This run uses the IHP SG13G2 PDK with a modified .lib file. The gates' delay, capacitance and power values were changed, so the results differ from those of the original IHP SG13G2. The other PDK files (.lef, .gds, wire RC) are unchanged.

[src/rtl/cpu_pkg.sv]
// Shared CPU types: datapath widths, execute-unit state encoding and the
// prioritised operation code derived from the decoder's one-hot strobes.
package cpu_pkg;

  localparam int DWIDTH = 16;
  localparam int AWIDTH = 12;

  typedef enum logic [2:0] {
    ST_IDLE,
    ST_MEM_RD,
    ST_EXEC,
    ST_MEM_WR,
    ST_DONE
  } state_t;

  typedef enum logic [3:0] {
    OP_NOP,
    OP_ADD,
    OP_LOAD,
    OP_STORE,
    OP_BRANCH,
    OP_ISZ,
    OP_CLR_AC,
    OP_CLR_E,
    OP_COMP_AC,
    OP_LOAD_AC,
    OP_CIR_R,
    OP_CIR_L,
    OP_INC_AC
  } op_t;

  // strobes[11] is add (highest priority) down to strobes[0] inc_ac; the
  // ascending scan lets the highest set bit overwrite any lower one.
  function automatic op_t pick_op(input logic [11:0] strobes);
    op_t r;
    r = OP_NOP;
    for (int i = 0; i < 12; i++) begin
      if (strobes[i]) r = op_t'(4'(12 - i));
    end
    return r;
  endfunction

endpackage

[src/rtl/exec_unit_if.sv]
// Memory request/response bus between the execute unit (master) and the
// data memory (slave).
interface exec_unit_if #(
  parameter int DWIDTH = cpu_pkg::DWIDTH,
  parameter int AWIDTH = cpu_pkg::AWIDTH
);
  logic [AWIDTH-1:0] mem_addr;
  logic              mem_rd;
  logic              mem_wr;
  logic [DWIDTH-1:0] mem_wdata;
  logic [DWIDTH-1:0] mem_rdata;
  logic              mem_ready;

  modport master (
    output mem_addr, mem_rd, mem_wr, mem_wdata,
    input  mem_rdata, mem_ready
  );

  modport slave (
    input  mem_addr, mem_rd, mem_wr, mem_wdata,
    output mem_rdata, mem_ready
  );
endinterface

[src/rtl/exec_unit_alu.sv]
// Combinational AC/E update for the EXEC state, plus the ISZ increment of DR
// and its wrap-to-zero flag.
module exec_alu
  import cpu_pkg::*;
(
  input  op_t               op,
  input  logic [DWIDTH-1:0] ac,
  input  logic              e,
  input  logic [DWIDTH-1:0] dr,
  input  logic [7:0]        imm,
  output logic [DWIDTH-1:0] ac_next,
  output logic              e_next,
  output logic [DWIDTH-1:0] dr_inc,
  output logic              isz_zero
);

  always_comb begin
    ac_next = ac;
    e_next  = e;
    case (op)
      OP_ADD:     {e_next, ac_next} = {1'b0, ac} + {1'b0, dr};
      OP_LOAD:    ac_next = dr;
      OP_CLR_AC:  ac_next = '0;
      OP_CLR_E:   e_next = 1'b0;
      OP_COMP_AC: ac_next = ~ac;
      OP_LOAD_AC: ac_next = {{(DWIDTH-8){1'b0}}, imm};
      OP_CIR_R: begin
        ac_next = {e, ac[DWIDTH-1:1]};
        e_next  = ac[0];
      end
      OP_CIR_L: begin
        ac_next = {ac[DWIDTH-2:0], e};
        e_next  = ac[DWIDTH-1];
      end
      OP_INC_AC:  ac_next = ac + DWIDTH'(1);
      default:    ;
    endcase
  end

  assign dr_inc   = dr + DWIDTH'(1);
  assign isz_zero = (dr_inc == '0);

endmodule

[src/rtl/exec_unit.sv]
// Execute datapath: AC/E/DR registers, memory handshake FSM and completion
// pulse. Define MEM_TIMEOUT_EN to abort memory waits after TIMEOUT_CYCLES.
module exec_unit #(
  parameter int DWIDTH         = cpu_pkg::DWIDTH,
  parameter int AWIDTH         = cpu_pkg::AWIDTH,
  parameter int TIMEOUT_CYCLES = 15
) (
  input  logic              clk,
  input  logic              reset_n,
  input  logic              i_execute,
  input  logic              i_add,
  input  logic              i_load,
  input  logic              i_store,
  input  logic              i_branch,
  input  logic              i_isz,
  input  logic              i_clr_ac,
  input  logic              i_clr_e,
  input  logic              i_comp_ac,
  input  logic              i_load_ac,
  input  logic              i_cir_r,
  input  logic              i_cir_l,
  input  logic              i_inc_ac,
  input  logic [AWIDTH-1:0] i_addr,
  input  logic [7:0]        i_imm,
  exec_unit_if.master       mem,
  output logic [DWIDTH-1:0] o_ac,
  output logic              o_e,
  output logic              o_pc_load,
  output logic [AWIDTH-1:0] o_pc_val,
  output logic              o_pc_skip,
  output logic              o_ex_done,
  output logic              o_ex_err
);
  import cpu_pkg::*;

  if (TIMEOUT_CYCLES < 1) begin : g_bad_timeout
    $error("exec_unit: TIMEOUT_CYCLES must be at least 1");
  end

  state_t            state_reg;
  op_t               op_reg;
  logic [7:0]        imm_reg;
  logic [DWIDTH-1:0] ac_reg;
  logic              e_reg;
  logic [DWIDTH-1:0] dr_reg;
  logic              armed_reg;
  logic              skip_pend_reg;
  logic [AWIDTH-1:0] mem_addr_reg;
  logic              mem_rd_reg;
  logic              mem_wr_reg;
  logic [DWIDTH-1:0] mem_wdata_reg;
  logic              pc_load_reg;
  logic [AWIDTH-1:0] pc_val_reg;
  logic              pc_skip_reg;
  logic              ex_done_reg;

  op_t               op_sel;
  logic [DWIDTH-1:0] ac_next;
  logic              e_next;
  logic [DWIDTH-1:0] dr_inc;
  logic              isz_zero;

`ifdef MEM_TIMEOUT_EN
  localparam int TW = $clog2(TIMEOUT_CYCLES + 1);
  logic [TW-1:0] tcount_reg;
  logic          ex_err_reg;
  logic          tout_hit;
  assign tout_hit = (tcount_reg == TW'(TIMEOUT_CYCLES - 1));
  assign o_ex_err = ex_err_reg;
`else
  assign o_ex_err = 1'b0;
`endif

  assign op_sel = pick_op({i_add, i_load, i_store, i_branch, i_isz, i_clr_ac,
                           i_clr_e, i_comp_ac, i_load_ac, i_cir_r, i_cir_l,
                           i_inc_ac});

  exec_alu u_alu (
    .op       (op_reg),
    .ac       (ac_reg),
    .e        (e_reg),
    .dr       (dr_reg),
    .imm      (imm_reg),
    .ac_next  (ac_next),
    .e_next   (e_next),
    .dr_inc   (dr_inc),
    .isz_zero (isz_zero)
  );

  always_ff @(posedge clk or negedge reset_n) begin
    if (!reset_n) begin
      state_reg     <= ST_IDLE;
      op_reg        <= OP_NOP;
      imm_reg       <= '0;
      ac_reg        <= '0;
      e_reg         <= 1'b0;
      dr_reg        <= '0;
      armed_reg     <= 1'b1;
      skip_pend_reg <= 1'b0;
      mem_addr_reg  <= '0;
      mem_rd_reg    <= 1'b0;
      mem_wr_reg    <= 1'b0;
      mem_wdata_reg <= '0;
      pc_load_reg   <= 1'b0;
      pc_val_reg    <= '0;
      pc_skip_reg   <= 1'b0;
      ex_done_reg   <= 1'b0;
`ifdef MEM_TIMEOUT_EN
      tcount_reg    <= '0;
      ex_err_reg    <= 1'b0;
`endif
    end else begin
      ex_done_reg <= 1'b0;
      pc_load_reg <= 1'b0;
      pc_skip_reg <= 1'b0;
`ifdef MEM_TIMEOUT_EN
      ex_err_reg  <= 1'b0;
`endif
      case (state_reg)
        ST_IDLE: begin
          if (!i_execute) armed_reg <= 1'b1;
          if (i_execute && armed_reg) begin
            op_reg  <= op_sel;
            imm_reg <= i_imm;
`ifdef MEM_TIMEOUT_EN
            tcount_reg <= '0;
`endif
            case (op_sel)
              OP_ADD, OP_LOAD, OP_ISZ: begin
                state_reg    <= ST_MEM_RD;
                mem_rd_reg   <= 1'b1;
                mem_addr_reg <= i_addr;
              end
              OP_STORE: begin
                state_reg     <= ST_MEM_WR;
                mem_wr_reg    <= 1'b1;
                mem_addr_reg  <= i_addr;
                mem_wdata_reg <= ac_reg;
              end
              OP_BRANCH: begin
                state_reg   <= ST_EXEC;
                pc_load_reg <= 1'b1;
                pc_val_reg  <= i_addr;
              end
              OP_NOP: begin
                state_reg   <= ST_DONE;
                ex_done_reg <= 1'b1;
              end
              default: state_reg <= ST_EXEC;
            endcase
          end
        end

        ST_MEM_RD: begin
          if (mem.mem_ready) begin
            dr_reg     <= mem.mem_rdata;
            mem_rd_reg <= 1'b0;
            state_reg  <= ST_EXEC;
          end
`ifdef MEM_TIMEOUT_EN
          else if (tout_hit) begin
            mem_rd_reg  <= 1'b0;
            state_reg   <= ST_DONE;
            ex_done_reg <= 1'b1;
            ex_err_reg  <= 1'b1;
          end else begin
            tcount_reg <= tcount_reg + TW'(1);
          end
`endif
        end

        ST_EXEC: begin
          ac_reg <= ac_next;
          e_reg  <= e_next;
          if (op_reg == OP_ISZ) begin
            // Write back the incremented word; the skip is only released
            // once the memory has accepted that write.
            dr_reg        <= dr_inc;
            skip_pend_reg <= isz_zero;
            mem_wr_reg    <= 1'b1;
            mem_wdata_reg <= dr_inc;
            state_reg     <= ST_MEM_WR;
`ifdef MEM_TIMEOUT_EN
            tcount_reg    <= '0;
`endif
          end else begin
            state_reg   <= ST_DONE;
            ex_done_reg <= 1'b1;
          end
        end

        ST_MEM_WR: begin
          if (mem.mem_ready) begin
            mem_wr_reg  <= 1'b0;
            state_reg   <= ST_DONE;
            ex_done_reg <= 1'b1;
            pc_skip_reg <= skip_pend_reg;
          end
`ifdef MEM_TIMEOUT_EN
          else if (tout_hit) begin
            mem_wr_reg  <= 1'b0;
            state_reg   <= ST_DONE;
            ex_done_reg <= 1'b1;
            ex_err_reg  <= 1'b1;
          end else begin
            tcount_reg <= tcount_reg + TW'(1);
          end
`endif
        end

        ST_DONE: begin
          state_reg     <= ST_IDLE;
          armed_reg     <= !i_execute;
          skip_pend_reg <= 1'b0;
        end

        default: state_reg <= ST_IDLE;
      endcase
    end
  end

  assign mem.mem_addr  = mem_addr_reg;
  assign mem.mem_rd    = mem_rd_reg;
  assign mem.mem_wr    = mem_wr_reg;
  assign mem.mem_wdata = mem_wdata_reg;
  assign o_ac          = ac_reg;
  assign o_e           = e_reg;
  assign o_pc_load     = pc_load_reg;
  assign o_pc_val      = pc_val_reg;
  assign o_pc_skip     = pc_skip_reg;
  assign o_ex_done     = ex_done_reg;

endmodule

[src/flat_wrapper.sv]
// flat-port wrapper written by rule: the top's interface ports become plain ports
module exec_unit_flat import cpu_pkg::*;
#(
  parameter int DWIDTH         = cpu_pkg::DWIDTH,
  parameter int AWIDTH         = cpu_pkg::AWIDTH,
  parameter int TIMEOUT_CYCLES = 15
)
  (clk, reset_n, i_execute, i_add, i_load, i_store, i_branch, i_isz, i_clr_ac, i_clr_e, i_comp_ac, i_load_ac, i_cir_r, i_cir_l, i_inc_ac, i_addr, i_imm, o_ac, o_e, o_pc_load, o_pc_val, o_pc_skip, o_ex_done, o_ex_err, mem_mem_addr, mem_mem_rd, mem_mem_wr, mem_mem_wdata, mem_mem_rdata, mem_mem_ready);
  exec_unit_if #(.DWIDTH(DWIDTH), .AWIDTH(AWIDTH)) mem_i ();
  input  logic clk;
  input  logic reset_n;
  input  logic i_execute;
  input  logic i_add;
  input  logic i_load;
  input  logic i_store;
  input  logic i_branch;
  input  logic i_isz;
  input  logic i_clr_ac;
  input  logic i_clr_e;
  input  logic i_comp_ac;
  input  logic i_load_ac;
  input  logic i_cir_r;
  input  logic i_cir_l;
  input  logic i_inc_ac;
  input  logic [AWIDTH-1:0] i_addr;
  input  logic [7:0] i_imm;
  output logic [DWIDTH-1:0] o_ac;
  output logic o_e;
  output logic o_pc_load;
  output logic [AWIDTH-1:0] o_pc_val;
  output logic o_pc_skip;
  output logic o_ex_done;
  output logic o_ex_err;
  output wire logic [$bits(mem_i.mem_addr)-1:0] mem_mem_addr;
  output wire logic [$bits(mem_i.mem_rd)-1:0] mem_mem_rd;
  output wire logic [$bits(mem_i.mem_wr)-1:0] mem_mem_wr;
  output wire logic [$bits(mem_i.mem_wdata)-1:0] mem_mem_wdata;
  input wire logic [$bits(mem_i.mem_rdata)-1:0] mem_mem_rdata;
  input wire logic [$bits(mem_i.mem_ready)-1:0] mem_mem_ready;
  assign mem_mem_addr = mem_i.mem_addr;
  assign mem_mem_rd = mem_i.mem_rd;
  assign mem_mem_wr = mem_i.mem_wr;
  assign mem_mem_wdata = mem_i.mem_wdata;
  assign mem_i.mem_rdata = mem_mem_rdata;
  assign mem_i.mem_ready = mem_mem_ready;
  exec_unit #(.DWIDTH(DWIDTH), .AWIDTH(AWIDTH), .TIMEOUT_CYCLES(TIMEOUT_CYCLES)) u_core (.clk(clk), .reset_n(reset_n), .i_execute(i_execute), .i_add(i_add), .i_load(i_load), .i_store(i_store), .i_branch(i_branch), .i_isz(i_isz), .i_clr_ac(i_clr_ac), .i_clr_e(i_clr_e), .i_comp_ac(i_comp_ac), .i_load_ac(i_load_ac), .i_cir_r(i_cir_r), .i_cir_l(i_cir_l), .i_inc_ac(i_inc_ac), .i_addr(i_addr), .i_imm(i_imm), .mem(mem_i), .o_ac(o_ac), .o_e(o_e), .o_pc_load(o_pc_load), .o_pc_val(o_pc_val), .o_pc_skip(o_pc_skip), .o_ex_done(o_ex_done), .o_ex_err(o_ex_err));
endmodule
[config.mk]
export PLATFORM = ihp-sg13g2
export DESIGN_NAME = exec_unit_flat
export DESIGN_NICKNAME = d
export VERILOG_FILES = /design/src/rtl/cpu_pkg.sv /design/src/rtl/exec_unit_if.sv /design/src/rtl/exec_unit_alu.sv /design/src/rtl/exec_unit.sv /design/src/flat_wrapper.sv
export SDC_FILE = /design/constraint.sdc
export NUM_CORES = 1
export LEC_CHECK = 0
export ABC_AREA = 1
export BUFFER_PORTS_ARGS = -buffer_cell sg13g2_buf_2
export CORE_MARGIN = 25
export CORE_UTILIZATION = 52
export DETAILED_ROUTE_END_ITERATION = 7
export LIB_FILES = /design/modified/sg13g2_stdcell_typ_1p20V_25C.lib
export PLACE_DENSITY_LB_ADDON = 0.2
export SLEW_MARGIN = 20
export SYNTH_ARGS = -nofsm -noshare
export SYNTH_HDL_FRONTEND = slang
export SYNTH_SLANG_ARGS = --single-unit
[constraint.sdc]
create_clock -name clk -period 7.2 [get_ports clk]
set_clock_uncertainty 0.2 [all_clocks]
set_input_delay 0.36 -clock clk [delete_from_list [all_inputs] [get_ports clk]]
set_output_delay 0.36 -clock clk [all_outputs]
set_load 0.1 [all_outputs]
[ihp-sg13g2_excerpts/config.mk]
# Some lines of ihp-sg13g2/config.mk
# The design's config.mk overrides what is set with ?=.
export DONT_USE_CELLS += \
sg13g2_lgcp_1 \
sg13g2_sighold \
sg13g2_slgcp_1 \
sg13g2_dfrbp_2
export MIN_ROUTING_LAYER    ?= Metal2
export MAX_ROUTING_LAYER    ?= Metal5
[ihp-sg13g2_excerpts/tech.lef]
# Some lines of ihp-sg13g2/lef/sg13g2_tech.lef
LAYER Metal2
  TYPE ROUTING ;
  DIRECTION VERTICAL ;
  PITCH 0.48 ;
  WIDTH 0.20 ;
END Metal2
LAYER Metal3
  TYPE ROUTING ;
  DIRECTION HORIZONTAL ;
  PITCH 0.42 ;
  WIDTH 0.20 ;
END Metal3
LAYER Metal4
  TYPE ROUTING ;
  DIRECTION VERTICAL ;
  PITCH 0.48 ;
  WIDTH 0.20 ;
END Metal4
LAYER Metal5
  TYPE ROUTING ;
  DIRECTION HORIZONTAL ;
  PITCH 0.42 ;
  WIDTH 0.20 ;
END Metal5
# Some lines of ihp-sg13g2/lef/sg13g2_stdcell.lef
SITE CoreSite
  CLASS CORE ;
  SIZE 0.48 BY 3.78 ;
END CoreSite
[ihp-sg13g2_excerpts/setRC.tcl]
# Some lines of ihp-sg13g2/setRC.tcl
# kohm/um and pF/um, for estimates until the routed wires are extracted.
set_layer_rc -layer Metal2 -resistance 2.53519E-03 -capacitance 1.69121E-04
set_layer_rc -layer Metal3 -resistance 1.54329E-03 -capacitance 1.82832E-04
set_layer_rc -layer Metal4 -resistance 6.31424E-04 -capacitance 1.66454E-04
set_layer_rc -layer Metal5 -resistance 6.84051E-04 -capacitance 8.57431E-05
set_wire_rc -signal -resistance 2.07259E-03 -capacitance 1.73072E-04
set_wire_rc -clock -resistance 2.48603E-03 -capacitance 1.44812E-04
[ihp-sg13g2_excerpts/modified/cells.lib]
/* modified .lib (not the original values) */
/* Excerpt of the modified library that the flow read. It holds, for a selection of cell families,
   the type with the most total area after synthesis (run 1). It also covers part of the worst setup
   path after layout (run 1). Some of that path's arcs have their delay table, with only the index
   points near the path's slews and loads. Of an arc's conditions, only those that set its delay on
   the path are kept. The other tables are samples, cut to their first index points. Other cells,
   attributes and tables are omitted. */
/* /design/modified/sg13g2_stdcell_typ_1p20V_25C.lib (modified) */
library (sg13g2_stdcell_typ_1p20V_25C) {
  delay_model : table_lookup;
  capacitive_load_unit (1,pf);
  leakage_power_unit : "1pW";
  time_unit : "1ns";
  voltage_unit : "1V";
  nom_voltage : 1.2;
  power_lut_template (POWER_7x7ds1) {
    variable_1 : input_transition_time;
    variable_2 : total_output_net_capacitance;
  }
  lu_table_template (TIMING_DELAY_7x7ds1) {
    variable_1 : input_net_transition;
    variable_2 : total_output_net_capacitance;
  }
  power_lut_template (passive_POWER_7x1ds1) {
    variable_1 : input_transition_time;
  }
  cell (sg13g2_a21oi_1) {
    area : 9.072;
    cell_leakage_power : 122.49;
    pin (Y) {
      direction : "output";
      function : "!((A1*A2)+B1)";
      timing () {
        related_pin : "B1";
        timing_sense : negative_unate;
        timing_type : combinational;
        when : "(A1 * !A2)";
        cell_rise (TIMING_DELAY_7x7ds1) {
          index_1 ("0.0186, 0.0966, 0.174");
          index_2 ("0.001, 0.0234, 0.039");
          values ( \
            "0.0654927, 0.263265, 0.397321", \
            "0.105782, 0.315416, 0.449839", \
            "0.130333, 0.36515, 0.500974" \
          );
        }
      }
    }
    pin (A1) {
      direction : "input";
      capacitance : 0.00226044;
    }
    pin (A2) {
      direction : "input";
      capacitance : 0.00228712;
    }
    pin (B1) {
      direction : "input";
      capacitance : 0.00215872;
    }
  }
  cell (sg13g2_and2_1) {
    area : 9.072;
    cell_leakage_power : 112.84;
    pin (X) {
      direction : "output";
      function : "(A*B)";
      timing () {
        related_pin : "A";
        timing_sense : positive_unate;
        timing_type : combinational;
        cell_rise (TIMING_DELAY_7x7ds1) {
          index_1 ("0.0186, 0.0966, 0.174");
          index_2 ("0.001, 0.0234");
          values ( \
            "0.079557, 0.162098", \
            "0.118185, 0.201894", \
            "0.143533, 0.228234" \
          );
        }
      }
    }
    pin (A) {
      direction : "input";
      capacitance : 0.00231373;
    }
    pin (B) {
      direction : "input";
      capacitance : 0.00230787;
    }
  }
  cell (sg13g2_buf_1) {
    area : 7.2576;
    cell_leakage_power : 127.968;
    pin (X) {
      direction : "output";
      function : "A";
      timing () {
        related_pin : "A";
        timing_sense : positive_unate;
        timing_type : combinational;
        cell_rise (TIMING_DELAY_7x7ds1) {
          index_1 ("0.0186, 0.0966, 0.174, 0.3294");
          index_2 ("0.0234, 0.039, 0.0648");
          values ( \
            "0.192576, 0.265348, 0.385468", \
            "0.249211, 0.322101, 0.442032", \
            "0.285201, 0.357953, 0.478086", \
            "0.338516, 0.411131, 0.530721" \
          );
        }
      }
    }
    pin (A) {
      direction : "input";
      capacitance : 0.00237656;
    }
  }
  cell (sg13g2_dfrbpq_1) {
    area : 48.9888;
    cell_leakage_power : 724.933;
    pin (Q) {
      direction : "output";
      function : "IQ";
      timing () {
        related_pin : "CLK";
        timing_sense : non_unate;
        timing_type : rising_edge;
        cell_fall (TIMING_DELAY_7x7ds1) {
          index_1 ("0.0186, 0.0966");
          index_2 ("0.001, 0.0234, 0.039");
          values ( \
            "0.282342, 0.382686, 0.446028", \
            "0.351166, 0.451741, 0.515333" \
          );
        }
      }
    }
    pin (CLK) {
      direction : "input";
      capacitance : 0.00304665;
      internal_power () {
        rise_power (passive_POWER_7x1ds1) {
          index_1 ("0.0186, 0.0966, 0.174");
          values ( \
            "0.0124829, 0.0120464, 0.0120762" \
          );
        }
      }
    }
    pin (D) {
      direction : "input";
      capacitance : 0.00156158;
    }
    pin (RESET_B) {
      direction : "input";
      capacitance : 0.00559533;
    }
    ff (IQ,IQN) {
      clear : "RESET_B'";
      clocked_on : "CLK";
      next_state : "D";
    }
  }
  cell (sg13g2_inv_1) {
    area : 5.4432;
    cell_leakage_power : 51.6626;
    pin (Y) {
      direction : "output";
      function : "!(A)";
      timing () {
        related_pin : "A";
        timing_sense : negative_unate;
        timing_type : combinational;
        cell_fall (TIMING_DELAY_7x7ds1) {
          index_1 ("0.0186, 0.0966, 0.174, 0.3294");
          index_2 ("0.001, 0.0234, 0.039");
          values ( \
            "0.0312176, 0.113273, 0.167375", \
            "0.0623042, 0.185025, 0.244107", \
            "0.0791387, 0.238475, 0.30799", \
            "0.10043, 0.318459, 0.408134" \
          );
        }
      }
      internal_power () {
        related_pin : "A";
        rise_power (POWER_7x7ds1) {
          index_1 ("0.0186, 0.0966, 0.174");
          index_2 ("0.001, 0.0234");
          values ( \
            "0.00189796, 0.00244066", \
            "0.0018974, 0.00213856", \
            "0.00212675, 0.00206894" \
          );
        }
      }
    }
    pin (A) {
      direction : "input";
      capacitance : 0.00298215;
    }
  }
  cell (sg13g2_mux2_1) {
    area : 18.144;
    cell_leakage_power : 376.899;
    pin (X) {
      direction : "output";
      function : "(!S*A0)+(S*A1)";
      timing () {
        related_pin : "A0";
        timing_sense : positive_unate;
        timing_type : combinational;
        cell_rise (TIMING_DELAY_7x7ds1) {
          index_1 ("0.0186, 0.0966");
          index_2 ("0.001, 0.0234");
          values ( \
            "0.0909821, 0.172309", \
            "0.13188, 0.213591" \
          );
        }
      }
    }
    pin (A0) {
      direction : "input";
      capacitance : 0.0020298;
    }
    pin (A1) {
      direction : "input";
      capacitance : 0.00210577;
    }
    pin (S) {
      direction : "input";
      capacitance : 0.00368673;
    }
  }
  cell (sg13g2_nand2_1) {
    area : 7.2576;
    cell_leakage_power : 68.2463;
    pin (Y) {
      direction : "output";
      function : "!(A*B)";
      timing () {
        related_pin : "A";
        timing_sense : negative_unate;
        timing_type : combinational;
        cell_rise (TIMING_DELAY_7x7ds1) {
          index_1 ("0.0186, 0.0966, 0.174");
          index_2 ("0.001, 0.0234");
          values ( \
            "0.0320324, 0.122473", \
            "0.0616249, 0.182613", \
            "0.0763928, 0.230264" \
          );
        }
      }
    }
    pin (A) {
      direction : "input";
      capacitance : 0.0023376;
    }
    pin (B) {
      direction : "input";
      capacitance : 0.00241228;
    }
  }
  cell (sg13g2_nor2_1) {
    area : 7.2576;
    cell_leakage_power : 107.801;
    pin (Y) {
      direction : "output";
      function : "!(A+B)";
      timing () {
        related_pin : "A";
        timing_sense : negative_unate;
        timing_type : combinational;
        cell_rise (TIMING_DELAY_7x7ds1) {
          index_1 ("0.0966, 0.174, 0.3294");
          index_2 ("0.001, 0.0234");
          values ( \
            "0.0649545, 0.202", \
            "0.0776833, 0.228884", \
            "0.0932628, 0.276174" \
          );
        }
      }
      internal_power () {
        related_pin : "B";
        rise_power (POWER_7x7ds1) {
          index_1 ("0.0186, 0.0966, 0.174");
          index_2 ("0.001, 0.0234");
          values ( \
            "0.00180351, 0.00214083", \
            "0.00173615, 0.00193633", \
            "0.00186057, 0.00191847" \
          );
        }
      }
    }
    pin (A) {
      direction : "input";
      capacitance : 0.00258458;
    }
    pin (B) {
      direction : "input";
      capacitance : 0.0024812;
    }
  }
  cell (sg13g2_o21ai_1) {
    area : 9.072;
    cell_leakage_power : 127.906;
    pin (Y) {
      direction : "output";
      function : "!((A1+A2)*B1)";
      timing () {
        related_pin : "A1";
        timing_sense : negative_unate;
        timing_type : combinational;
        cell_rise (TIMING_DELAY_7x7ds1) {
          index_1 ("0.0186, 0.0966");
          index_2 ("0.001, 0.0234");
          values ( \
            "0.082215, 0.275061", \
            "0.117278, 0.314919" \
          );
        }
      }
    }
    pin (A1) {
      direction : "input";
      capacitance : 0.00330412;
    }
    pin (A2) {
      direction : "input";
      capacitance : 0.00327379;
    }
    pin (B1) {
      direction : "input";
      capacitance : 0.00314544;
    }
  }
  cell (sg13g2_tielo) {
    area : 7.2576;
    cell_leakage_power : 83.3011;
    pin (L_LO) {
      direction : "output";
      function : "0";
    }
  }
  cell (sg13g2_xor2_1) {
    area : 14.5152;
    cell_leakage_power : 208.843;
    pin (X) {
      direction : "output";
      function : "(A^B)";
      timing () {
        related_pin : "A";
        timing_sense : non_unate;
        timing_type : combinational;
        cell_rise (TIMING_DELAY_7x7ds1) {
          index_1 ("0.0186, 0.0966");
          index_2 ("0.001, 0.0234");
          values ( \
            "0.0898511, 0.291721", \
            "0.13363, 0.342364" \
          );
        }
      }
    }
    pin (A) {
      direction : "input";
      capacitance : 0.00459622;
    }
    pin (B) {
      direction : "input";
      capacitance : 0.00410849;
    }
  }
}
Results with the modified .lib:
; After elaboration in Yosys (flattened, before gate mapping)
; Cells that the tools add are included.
[classes]
n_eq_ne = 26
n_reduce_logical = 27
n_bitwise = 1
n_addsub = 3
muxes = 48
[op_table]
columns = op, n
row1 = 16-bit case mux with 8 select lines, 1
row2 = 16-bit two-way mux, 4
row3 = 16-bit case mux with 2 select lines, 2
row4 = 4-bit two-way mux, 12
row5 = "16-bit by 1-bit adder with 16-bit output, second input constant", 2
row6 = "4-bit by 3-bit equality test with 1-bit output, second input constant", 5
row7 = "4-bit equality test, second input constant", 5
row8 = 16-bit by 16-bit adder with 17-bit output, 1
row9 = 1-bit two-way mux, 17
row10 = 16-bit logical NOT, 1
row11 = 16-bit inverter, 1
row12 = "4-bit by 2-bit equality test with 1-bit output, second input constant", 3
row13 = 3-bit two-way mux, 4
row14 = 3-bit case mux with 4 select lines, 1
row15 = 3-bit AND reduction, 4
row16 = "2-bit != test, second input constant", 5
row17 = 2-bit AND reduction, 5
row18 = 2-bit nonzero test, 5
row19 = 3-bit case mux with 3 select lines, 1
row20 = "4-bit by 1-bit equality test with 1-bit output, second input constant", 2
row21 = 4-bit AND reduction, 2
row22 = 8-bit nonzero test, 1
row23 = "3-bit by 2-bit equality test with 1-bit output, second input constant", 2
row24 = 1-bit case mux with 2 select lines, 3
row25 = 14 further kinds, 16
[totals]
ff_bits = 95
word_cells = 121

; Depth between registers and ports, before layout
; Gate-level depths: netlist (run 1).
[logic_depth]
word_depth = 17
ltp_mapped = 25
depth_no_buf = 25

; Hierarchy
; Synthesis (run 1) repeated with hierarchy kept, for this count alone.
[unflattened]
hier_cells = 880
hier_area_um2 = 11566.0
[by_module_without_submodules]
columns = module, seq_area_each_um2, area_each_um2, cells_each, instances
row1 = exec_unit, 4653.9, 8260.9, 500, 1
row2 = exec_alu, 0.0, 3305.1, 380, 1

; Worst setup path after synthesis (run 1)
; No wires, ideal clock.
[synth_path]
kind = register -> register
start = register u_core.ac_reg[0] (netlist: u_core.o_ac[0])
end = register u_core.ac_reg[15] (netlist: u_core.o_ac[15])
stages_incl_launch_ff = 20
path_slack_ps = 4046
t_arrival_ps = 2734
path_cell_list = dfrbpq_1 > nand2_1 > nor2_2 > nand2_2 > nor3_2 > nand2_1 > nor2_2 > nand2_2 > nor2_2 > nand2_1 > nor2_2 > nand2_2 > nor2_2 > nand2_1 > inv_1 > nor2_1 > nor3_1 > nor3_1 > nor2b_1 > nor2b_1
[synth_between]
elab_chain_cells = 2
[synth_rtl]
columns = element, line
row1 = "start, declared", exec_unit.sv:43  ; logic [DWIDTH-1:0] ac_reg;
row2 = "start signal, assigned", exec_unit.sv:173  ; ac_reg <= ac_next;
row3 = 16-bit by 1-bit adder with 16-bit output or 16-bit by 16-bit adder with 17-bit output (tied branches), "exec_unit_alu.sv:35, exec_unit_alu.sv:21"
row4 = 16-bit case mux with 8 select lines (*), exec_unit_alu.sv:20  ; case (op)
; Every way passes the cells marked *; elsewhere a longest branch is shown, timed or not.
; A chain may end at the register's enable or synchronous reset.

; Worst setup path in the final report (run 1)
[layout_path]
start = register u_core.state_reg[0]
end = register u_core.mem_addr_reg[9] (netlist: u_core.mem.mem_addr[9])
[layout_between]
elab_chain_cells = 2
[layout_rtl]
columns = element, line
row1 = "start, declared", exec_unit.sv:40  ; state_t state_reg;
row2 = "start signal, assigned", exec_unit.sv:92  ; state_reg <= ST_IDLE;
row3 = "start signal, assigned", exec_unit.sv:130  ; state_reg <= ST_MEM_RD;
row4 = "start signal, assigned", exec_unit.sv:135  ; state_reg <= ST_MEM_WR;
row5 = 3-bit logical NOT, exec_unit.sv:119  ; case (state_reg)
row6 = 3-bit AND reduction (no source line), n/a
row7 = "end signal, assigned", exec_unit.sv:132  ; mem_addr_reg <= i_addr;
row8 = "end signal, assigned", exec_unit.sv:137  ; mem_addr_reg <= i_addr;
row9 = "end, declared", exec_unit.sv:48  ; logic [AWIDTH-1:0] mem_addr_reg;
; Every way passes these cells.

; Cells and area after synthesis (run 1), for the excerpt's cell types
[synth_cell_usage]
columns = cell_type, n, total_area_um2
row1 = dfrbpq_1, 95, 4653.9
row2 = nor2_1, 143, 1037.8
row3 = inv_1, 112, 609.6
row4 = a21oi_1, 64, 580.6
row5 = o21ai_1, 50, 453.6
row6 = nand2_1, 61, 442.7
row7 = mux2_1, 17, 308.4
row8 = buf_1, 24, 174.2
row9 = and2_1, 3, 27.2
row10 = xor2_1, 1, 14.5
row11 = tielo, 1, 7.3
row12 = other types (18), 214, 2191.9
row13 = total, 785, 10501.9

; Slew, load and delay along the final worst setup path (run 1)
; Extracted parasitics: loads include the wires, and delays are computed at the effective capacitance, not at the whole load.
[layout_launch]
kind = register -> register
launch_clk_at_ns = 0.5462
[layout_path_arcs]
columns = cell_type, arc, edges, input_wire_delay_ns, input_slew_ns, fanout, output_load_pF, cell_delay_ns
row1 = dfrbpq_1, CLK to Q, rise to fall, 0.0000, 0.0566, 5, 0.0155, 0.3809
row2 = nor2_1, A to Y, fall to rise, 0.0002, 0.1017, 2, 0.0078, 0.1074
row3 = inv_1, A to Y, rise to fall, 0.0001, 0.0898, 2, 0.0072, 0.0926
row4 = nor2_1, B to Y, fall to rise, 0.0000, 0.0633, 3, 0.0121, 0.1165
row5 = inv_1, A to Y, rise to fall, 0.0002, 0.1214, 4, 0.0129, 0.1392
row6 = nor2_1, B to Y, fall to rise, 0.0000, 0.1006, 2, 0.0089, 0.1094
row7 = buf_1, A to X, rise to rise, 0.0001, 0.0988, 8, 0.0288, 0.2754
row8 = inv_1, A to Y, rise to fall, 0.0001, 0.2061, 5, 0.0174, 0.2088
row9 = nor2_1, A to Y, fall to rise, 0.0001, 0.1613, 5, 0.0185, 0.1916
row10 = buf_1, A to X, rise to rise, 0.0005, 0.1752, 7, 0.0237, 0.2868
row11 = buf_1, A to X, rise to rise, 0.0002, 0.1728, 7, 0.0288, 0.3094
row12 = buf_1, A to X, rise to rise, 0.0004, 0.2066, 8, 0.0282, 0.3186
row13 = nor2_1, B to Y, rise to fall, 0.0003, 0.2034, 1, 0.0056, 0.0784
row14 = a21oi_1, B1 to Y, fall to rise, 0.0000, 0.0546, 1, 0.0042, 0.1129
[layout_capture]
t_arrival_ns = 3.2763
t_required_ns = 7.3040
path_slack_ns = 4.0278

Results with the modified .lib:
==> impl_metrics.toml, run 1 <==
[critical_path]
crit_slowest_cell = "dfrbpq_1"
r2r_slack_ps = 4030
rr_worst_depth = 13
cp_cell_sequence = "nor2_1 > inv_1 > nor2_1 > inv_1 > nor2_1 > buf_1 > inv_1 > nor2_1 > buf_1 > buf_1 > buf_1 > nor2_1 > a21oi_1"
r2r_end = "u_core.mem.mem_addr[9]"
path_buf_inv = 7
end_kind = "flop"
path_max_fanout = 8
crit_required_ps = 7300
cp_top_family = "buffers and inverters"
slowest_delay_ps = 380
cpMostUsedCell = "nor2_1"
worstSetupPathType = "flop to flop"
start_kind = "flop"
reg2reg_from = "u_core.state_reg[0]"
worstPathArrival_ps = 3280

[clock_network]
cts_tree = "built"
cts_buffers = 17
cts_num_sinks = 95
h-tree-depth = 4
clkLatencyLatePin_ps = 550
cts_max_path_buffers = 2
path_clk_slew_ps = 60
cts_hold_buf = 43
clockRootBuffer = "buf_8"
cts_resized = 0
cts_setup_buffers = 0

[timing]
final_max_slew_viol_count = 0
period_needed_ps = 3170
setup_tns_ps = 0
max_clock_freq_mhz = 315
drv_fanout = 1
finalSetupViolCount = 0
tightest_slew_ps = 475
setup_slack_ps = 4030
rsz0062_at_grt = "false"
slew_headroom = 0.811
finalCritPeriodShare = 0.441
hold_violations = 0

[layout]
post_layout_nonfiller_instances = 980
multi_input_area_um2 = 4970
nNetsFinal = 1033
areaGrowthSynthToFinish_pct = 24.9
diodes = 0
regArea_um2 = 4650
drive_gt1_frac = 0.173
num-fill-cells = 1006

[synthesis]
synthesis.area_um2 = 10500
avgSynthCellArea_um2 = 13.4
yosysUniqueCellTypes = 29
ys_top_cells_by_count = "143 x nor2_1, 112 x inv_1, 95 x dfrbpq_1"
synth_top_area_frac = 0.443
yosysSeqAreaShare = 0.443
synth.ff_latch_count = 95
syn_inst = 785
synth.area.top_cells = "dfrbpq_1 44%, nor2_1 9.9%, inv_1 5.8%"
yosysMostFrequentCell = "nor2_1"
synth_top_area_cell = "dfrbpq_1"
yosys_warnings = 1
synth_flop_cell = "dfrbpq_1"
synth_nets = 837

[floorplan]
taps = 0
fp.dieH_um = 192
die_width_um = 192
dieArea_um2 = 36900
core_um2 = 19800
fp-row-count = 37
start_util = 0.530
io_pins = 115

[global_route]
grt_max_degree = 17
grt_pass1_vias = 5967
grt_antenna_before_repair = 0
grt_pass1_wl_mm = 39.4
grt_overflow = 0
track_usage = 0.0919

[run_status]
status = "complete, but fails checks"
violations = "max-fanout violations"

[route]
drt-wirelength-per-cell_um = 25.6
dr.pass1.iters = 4
route.detailed.drc = 0
drt_wl_total_mm = 25.1
vias_per_cell = 6.08
drtIter0Drc = 415
vias = 5961
postRouteAntennaNets = 0

[worst_hold_path]
min_path_type = "input pin to asynchronous set/reset pin"

[pwr]
power_frac_seq = 0.417
power_frac_comb = 0.438
peakVddDrop_mv = 6.16
p_sw_mw = 1.25
clkPwrFrac = 0.146
swShare = 0.411
power.density_nw_per_um2 = 232
p_int_mw = 1.79
p_leak_nw = 684

[placement]
dp_hpwl_mm = 19.8
dp_slack_ps = 4100
port_buffers = 113
gp_congestion = 0.544
dp_cells = 919

[run]
drv_cap = 0
==> kinds of logic (layout without fill, tap and decap cells) <==
group	after synthesis	in the layout	share of synthesized area
and+or+nand+nor	363	363	0.293
AOI/OAI and AO/OA	162	162	0.149
buffers and inverters	146	341	0.0829
DFF	95	95	0.443
muxes	17	17	0.0294
other	1	1	0.000691
xor gates and xnor gates	1	1	0.00138
==> placed cells by master, fill, tap and decap left out <==
cell / n
nand3_1: 14
a22oi_1: 44
and2_1: 3
inv_2: 5
xor2_1: 1
o21ai_1: 50
nand2b_1: 5
a21oi_1: 64
nor2b_2: 3
buf_8: 1
nand4_1: 6
buf_1: 50
nor2_2: 15
nor2b_1: 29
a21o_1: 1
nor3_1: 53
a221oi_1: 3
nor4_1: 11
dfrbpq_1: 95
nor3_2: 8
dlygate4sd3_1: 43
nand2_2: 9
and4_1: 1
tielo: 1
inv_1: 113
nand3b_1: 2
nor2_1: 143
buf_16: 16
mux2_1: 17
buf_2: 113
nand2_1: 61
==> routing by layer <==
layer / share of wire / wire (um) / track usage
Metal5: 0.00092 / 23 / 0
Metal4: 0.046 / 1140 / 0.000365
Metal3: 0.45 / 11200 / 0.145
Metal2: 0.51 / 12700 / 0.232
==> cell type report <==
type,instances,area share
multi-input combinational,543,0.379
sequential,95,0.355
timing repair buffer,206,0.159
clock buffer,17,0.0571
inverter,117,0.0492
tie,1,0.000553
clock inverter,1,0.000415
==> worst reg2reg max path: stages (launching register included) <==
cell and delay, ps:
dfrbpq_1 380, nor2_1 110, inv_1 90, nor2_1 120
inv_1 140, nor2_1 110, buf_1 280, inv_1 210
nor2_1 190, buf_1 290, buf_1 310, buf_1 320
nor2_1 80, a21oi_1 110
==> stage by stage <==
step	hold WS, ps	cell area, um2	util	power, mW
floorplan	221	10500	-	2.28
global placement	259	11700	0.589	2.57
detailed placement	253	11700	0.589	2.60
CTS	24.4	13100	0.663	3.05
global route	30.2	13100	0.663	3.22
finish	45.3	13100	0.663	3.05
==> how the worst max path moves through the flow <==
stage	startpoint	endpoint	slack, ps	cells past startpoint
global placement	u_core.state_reg[1]	u_core.o_ac[11]	4310	8
detailed placement	u_core.state_reg[0]	u_core.mem.mem_addr[8]	4100	13
finish	u_core.state_reg[0]	u_core.mem.mem_addr[9]	4030	13
CTS	u_core.state_reg[0]	u_core.mem.mem_addr[8]	4060	13
floorplan	u_core.o_ac[0]	u_core.o_ac[15]	4050	19
global route	u_core.state_reg[0]	u_core.mem.mem_addr[8]	3590	13
==> power by group through the flow <==
stage               Clock, mW  Combinational, mW  Sequential (mW)
finish                  0.444               1.33             1.27
global route            0.471               1.45             1.29
CTS                     0.452               1.33             1.27
detailed placement          0               1.32             1.28
global placement            0               1.29             1.28
floorplan                   0              0.581             1.70
No activity file was read; power rests on OpenSTA's default activity.
==> run 2, diff against run 1 <==
Clock period 7.2 ns to 3.3 ns, I/O delays scaled along.
Results with the modified .lib:
==> run 2 against run 1 <==
- the flow still finishes with violations (max-fanout violations)
- count of clock-buffer cells in the layout is the same
- worst setup slack lost 3800 ps
- clock power grew 120%
- hold slack lost 0.70 ps
==> impl_metrics.toml, run 2 (synthesis results as in run 1) <==
[floorplan]
fp.dieH_um = 192
fp-row-count = 37
taps = 0
start_util = 0.530
core_um2 = 19800
io_pins = 115
die_width_um = 192
dieArea_um2 = 36900

[route]
drt-wirelength-per-cell_um = 25.8
drtIter0Drc = 368
wl_metal4_mm = 1.29
vias_per_cell = 6.10
route.detailed.drc = 0
drt_wl_total_mm = 25.7
vias = 6065
dr.pass1.iters = 5
wl_metal3_mm = 11.4
wl_metal2_mm = 13.0
postRouteAntennaNets = 0

[layout]
mostFrequentLayoutCell = "nor2_1"
drive_gt1_frac = 0.173
final_cell_mix = "143 x nor2_1, 115 x buf_2, 113 x inv_1"
final_area_um2 = 13300
nNetsFinal = 1048
diodes = 0
areaGrowthSynthToFinish_pct = 26.4

[critical_path]
end_kind = "flop"
path_max_fanout = 8
crit_required_ps = 3400
start_kind = "input pin"
crit_slowest_cell = "dlygate4sd3_1"
path_buf_inv = 4
cp_cell_sequence = "dlygate4sd3_1 > buf_2 > nor3_1 > nor3_1 > dlygate4sd3_1 > nor2_1 > nand2_1 > nor3_1 > nor2_1 > nor3_1 > nand2_1 > buf_1 > a21oi_1 > a22oi_1"
worstSetupPathType = "input pin to flop"
cp_top_family = "buffers and inverters"
worstPathArrival_ps = 3140
slowest_delay_ps = 650
cpMostUsedCell = "nor3_1"

[placement]
port_buffers = 113
dp_hpwl_mm = 20.5
place_area_um2 = 11700
dp_slack_ps = 395
gp_congestion = 0.541

[pwr]
p_leak_nw = 680
peakVddDrop_mv = 8.63
power.density_nw_per_um2 = 504

[global_route]
grt_antenna_before_repair = 0
grt_pass1_vias = 6004
grt_pass1_wl_mm = 40.2
track_usage = 0.0945
grt_max_degree = 17
grt_overflow = 0

[clock_network]
cts_max_path_buffers = 2
h-tree-depth = 4
clkLatencyLatePin_ps = 550
clockRootBuffer = "buf_8"
path_clk_slew_ps = 60
cts_setup_buffers = 0
cts_num_sinks = 95
cts_buffers = 17
cts_tree = "built"

[timing]
period_needed_ps = 3040
finalCritPeriodShare = 0.922
tightest_slew_ps = 440
final_max_slew_viol_count = 0
max_clock_freq_mhz = 329
drv_fanout = 1
setup_tns_ps = 0
whs_ps = 44.6
slew_headroom = 0.825
rsz0062_at_grt = "false"
finalSetupViolCount = 0
hold_violations = 0
setup_slack_ps = 257

[run]
drv_cap = 0

[worst_hold_path]
min_path_type = "input pin to flop"

[run_status]
status = "complete, but fails checks"
violations = "max-fanout violations"
## run 2: changes by cell type in the layout (fill, tap and decap cells not counted), sizes merged
cell / before / now
dlygate4sd3: 43 / 48
buf: 180 / 190
## run 2: path summary, 6_finish.rpt
| path | startpoint | to | slack [ps] | cells after the start |
|---|---|---|---|---|
| setup / recovery | i_isz | u_core.mem.mem_wdata[11] | 260 | 14 |
| hold reg to reg | u_core.skip_pend_reg | u_core.o_pc_skip | 280 | 1 |
| setup reg to reg | u_core.o_ac[0] | u_core.o_ac[15] | 330 | 19 |
| max in group asynchronous | reset_n | u_core.op_reg[0] | 2000 | 4 |
| min in group asynchronous | reset_n | u_core.dr_reg[0] | 90 | 2 |
| hold / removal | i_cir_l | u_core.op_reg[3] | 40 | 7 |
## run 2: per-stage QoR
stage	utilization	total power, mW	cells
CTS	0.671	6.70	995
detailed placement	0.593	5.69	929
global route	0.671	7.06	995
finish	0.671	6.69	995
floorplan	-	4.97	785
global placement	0.593	5.63	929
## run 2: final cells by class
class | count | area, um2
fill | 981 | 6520
multi-input combinational | 543 | 4970
sequential | 95 | 4650
timing repair buffer | 221 | 2250
clock buffer | 17 | 749
inverter | 117 | 646
tie | 1 | 7.26
clock inverter | 1 | 5.44
## run 2: layer usage
metal | GRT usage | share of wire | up-vias
Metal1 | - | - | 3098
Metal2 | 0.242 | 0.51 | 2749
Metal4 | 0.000243 | 0.050 | 0
Metal3 | 0.147 | 0.44 | 218
Metal5 | 0 | 0 | -
## run 2: power by group
part / switching, mW / internal (mW)
logic: 2.13 / 0.819
clock network: 0.363 / 0.606
registers: 0.274 / 2.50
total: 2.76 / 3.93
## run 2: timing repair
action	4_1_cts	5_1_grt
setup endpoints to repair	0	1
hold buffers	48	0
endpoints found under the hold margin	60	0
resized for setup	0	1
## run 2: worst reg2reg max path: cells and delay by family, from the launching register on
family / cells / stage delay (ps)
buffers and inverters: 1 / 150
flip-flops: 1 / 500
AND/OR/NAND/NOR: 18 / 1940
==> run 3, diff against run 2 <==
Settings changed: CORE_ASPECT_RATIO set to 0.6.
Results with the modified .lib:
==> run 3 against run 2 <==
- the run still ends with max-fanout violations unresolved
- critical path depth stayed put
- worst setup slack got worse by 120 ps
- count of clock-buffer cells in the layout is the same
- routed wire length rose by 3.9%
- clock power increased by 2%
- sequential power about the same
- via count grew 2.2%
- largest cell class unchanged
- global-route usage shrank 0.060 points
- sequential share of layout area is 0.076 points lower
- die area up 1.3%
- combinational power increased by 1%
- critical endpoint is now u_core.mem.mem_wdata[13]
==> impl_metrics.toml, run 3 (synthesis results as in run 1) <==
[layout]
areaGrowthSynthToFinish_pct = 26.7
post_layout_nonfiller_instances = 995
drive_gt1_frac = 0.176
final_cell_mix = "143 x nor2_1, 117 x buf_2, 113 x inv_1"
regArea_um2 = 4650
mostFrequentLayoutCell = "nor2_1"
nNetsFinal = 1048
num-fill-cells = 953
multi_input_area_um2 = 4970
diodes = 0

[route]
drt-wirelength-per-cell_um = 26.8
wl_metal4_mm = 1.04
route.detailed.drc = 0
vias_per_cell = 6.23
dr.pass1.iters = 5
wl_metal2_mm = 13.1
postRouteAntennaNets = 0
drtIter0Drc = 526
wl_metal3_mm = 12.5
dr.max_layer_used = "Metal5"
vias = 6197
drt_wl_total_mm = 26.7

[timing]
slew_headroom = 0.815
finalSetupViolCount = 0
period_needed_ps = 3160
tightest_slew_ps = 463
final_max_slew_viol_count = 0
hold_violations = 0
finalCritPeriodShare = 0.959
setup_tns_ps = 0
rsz0062_at_grt = "false"
drv_fanout = 1
whs_ps = 74.5
max_clock_freq_mhz = 316

[global_route]
track_usage = 0.0939
grt_pass1_vias = 6236
grt_max_degree = 17
grt_antenna_before_repair = 0
grt_overflow = 0
grt_pass1_wl_mm = 41.1

[clock_network]
path_clk_slew_ps = 60
cts_max_path_buffers = 2
cts_setup_buffers = 0
clkLatencyLatePin_ps = 550
clockRootBuffer = "buf_8"
cts_num_sinks = 95
cts_buffers = 17
h-tree-depth = 4
cts_tree = "built"

[pwr]
p_leak_nw = 634
power.density_nw_per_um2 = 508
peakVddDrop_mv = 8.23

[placement]
gp_congestion = 0.520
port_buffers = 113
dp_cells = 927
dp_hpwl_mm = 20.9

[critical_path]
crit_start = "i_isz"
slowest_delay_ps = 670
worstSetupPathType = "input pin to flop"
cp_top_family = "buffers and inverters"
worstPathArrival_ps = 3250
start_kind = "input pin"
path_max_fanout = 8
path_buf_inv = 4
cp_cell_sequence = "dlygate4sd3_1 > buf_2 > nor3_1 > nor3_1 > dlygate4sd3_1 > nor2_1 > nand2_1 > nor3_1 > nor2_1 > nor3_1 > nand2_1 > buf_2 > a21oi_1 > a22oi_1"
reg2reg_from = "u_core.o_ac[1]"
end_kind = "flop"
cpMostUsedCell = "nor3_1"
r2r_slack_ps = 330
crit_slowest_cell = "dlygate4sd3_1"
crit_required_ps = 3390

[floorplan]
start_util = 0.543
io_pins = 115
taps = 0
die_width_um = 233
dieArea_um2 = 37400
core_um2 = 19400
fp-row-count = 28
fp.dieH_um = 160

[run_status]
violations = "max-fanout violations"
status = "complete, but fails checks"

[worst_hold_path]
min_path_type = "input pin to flop"
hp-start = "i_branch"

[run]
drv_cap = 0
==> run 3: changes by cell type in the layout (fill, tap and decap cells not counted) <==
cell           previous run  this run
buf_1                    58        53
buf_4                     0         1
buf_2                   115       117
dlygate4sd3_1            48        50
==> run 3: tightest hold or removal path, delay by kind of cell <==
| kind | cells | cell delay, ps |
|---|---|---|
| and+or+nand+nor | 4 | 240 |
| buffers and inverters | 2 | 170 |
| AOI/OAI and AO/OA | 2 | 170 |
==> run 3: worst paths after layout <==
check | to | cells after the start
min in group asynchronous | u_core.mem.mem_wdata[8] | 2
max in group asynchronous | u_core.o_ac[12] | 5
max reg2reg | u_core.o_ac[15] | 19
min reg2reg | u_core.o_pc_skip | 1
max | u_core.mem.mem_wdata[13] | 14
min | u_core.state_reg[1] | 8
==> run 3: area by class of cell <==
class                      count  share of cell area
timing repair buffer         221               0.171
multi-input combinational    543               0.374
tie                            1            0.000545
inverter                     117              0.0485
clock inverter                 1            0.000409
clock buffer                  17              0.0563
sequential                    95               0.350
==> run 3: per-layer routing <==
metal	GRT usage	up-vias
Metal5	0	-
Metal4	0.000232	13
Metal3	0.164	256
Metal2	0.216	2831
Metal1	-	3097
==> run 3: stage by stage <==
stage	power, mW	cell area (um2)	setup WS, ps	util
5_1_grt	7.11	13300	28.2	0.688
3_3_place_gp	5.65	11700	577	0.606
4_1_cts	6.73	13300	276	0.687
6_report	6.76	13300	136	0.688
3_5_place_dp	5.71	11700	430	0.606
2_1_floorplan	4.97	10500	146	-
==> run 3: where the power goes <==
group / switching (mW) / internal, mW
logic: 2.17 / 0.821
clock network: 0.379 / 0.607
registers: 0.276 / 2.50
total: 2.83 / 3.93
==> run 3: timing repair <==
action / in CTS / in global routing
endpoints found under the hold margin: 63 / 0
hold buffers: 50 / 0
gates resized for setup: 0 / 2
endpoints found under the setup margin: 0 / 3
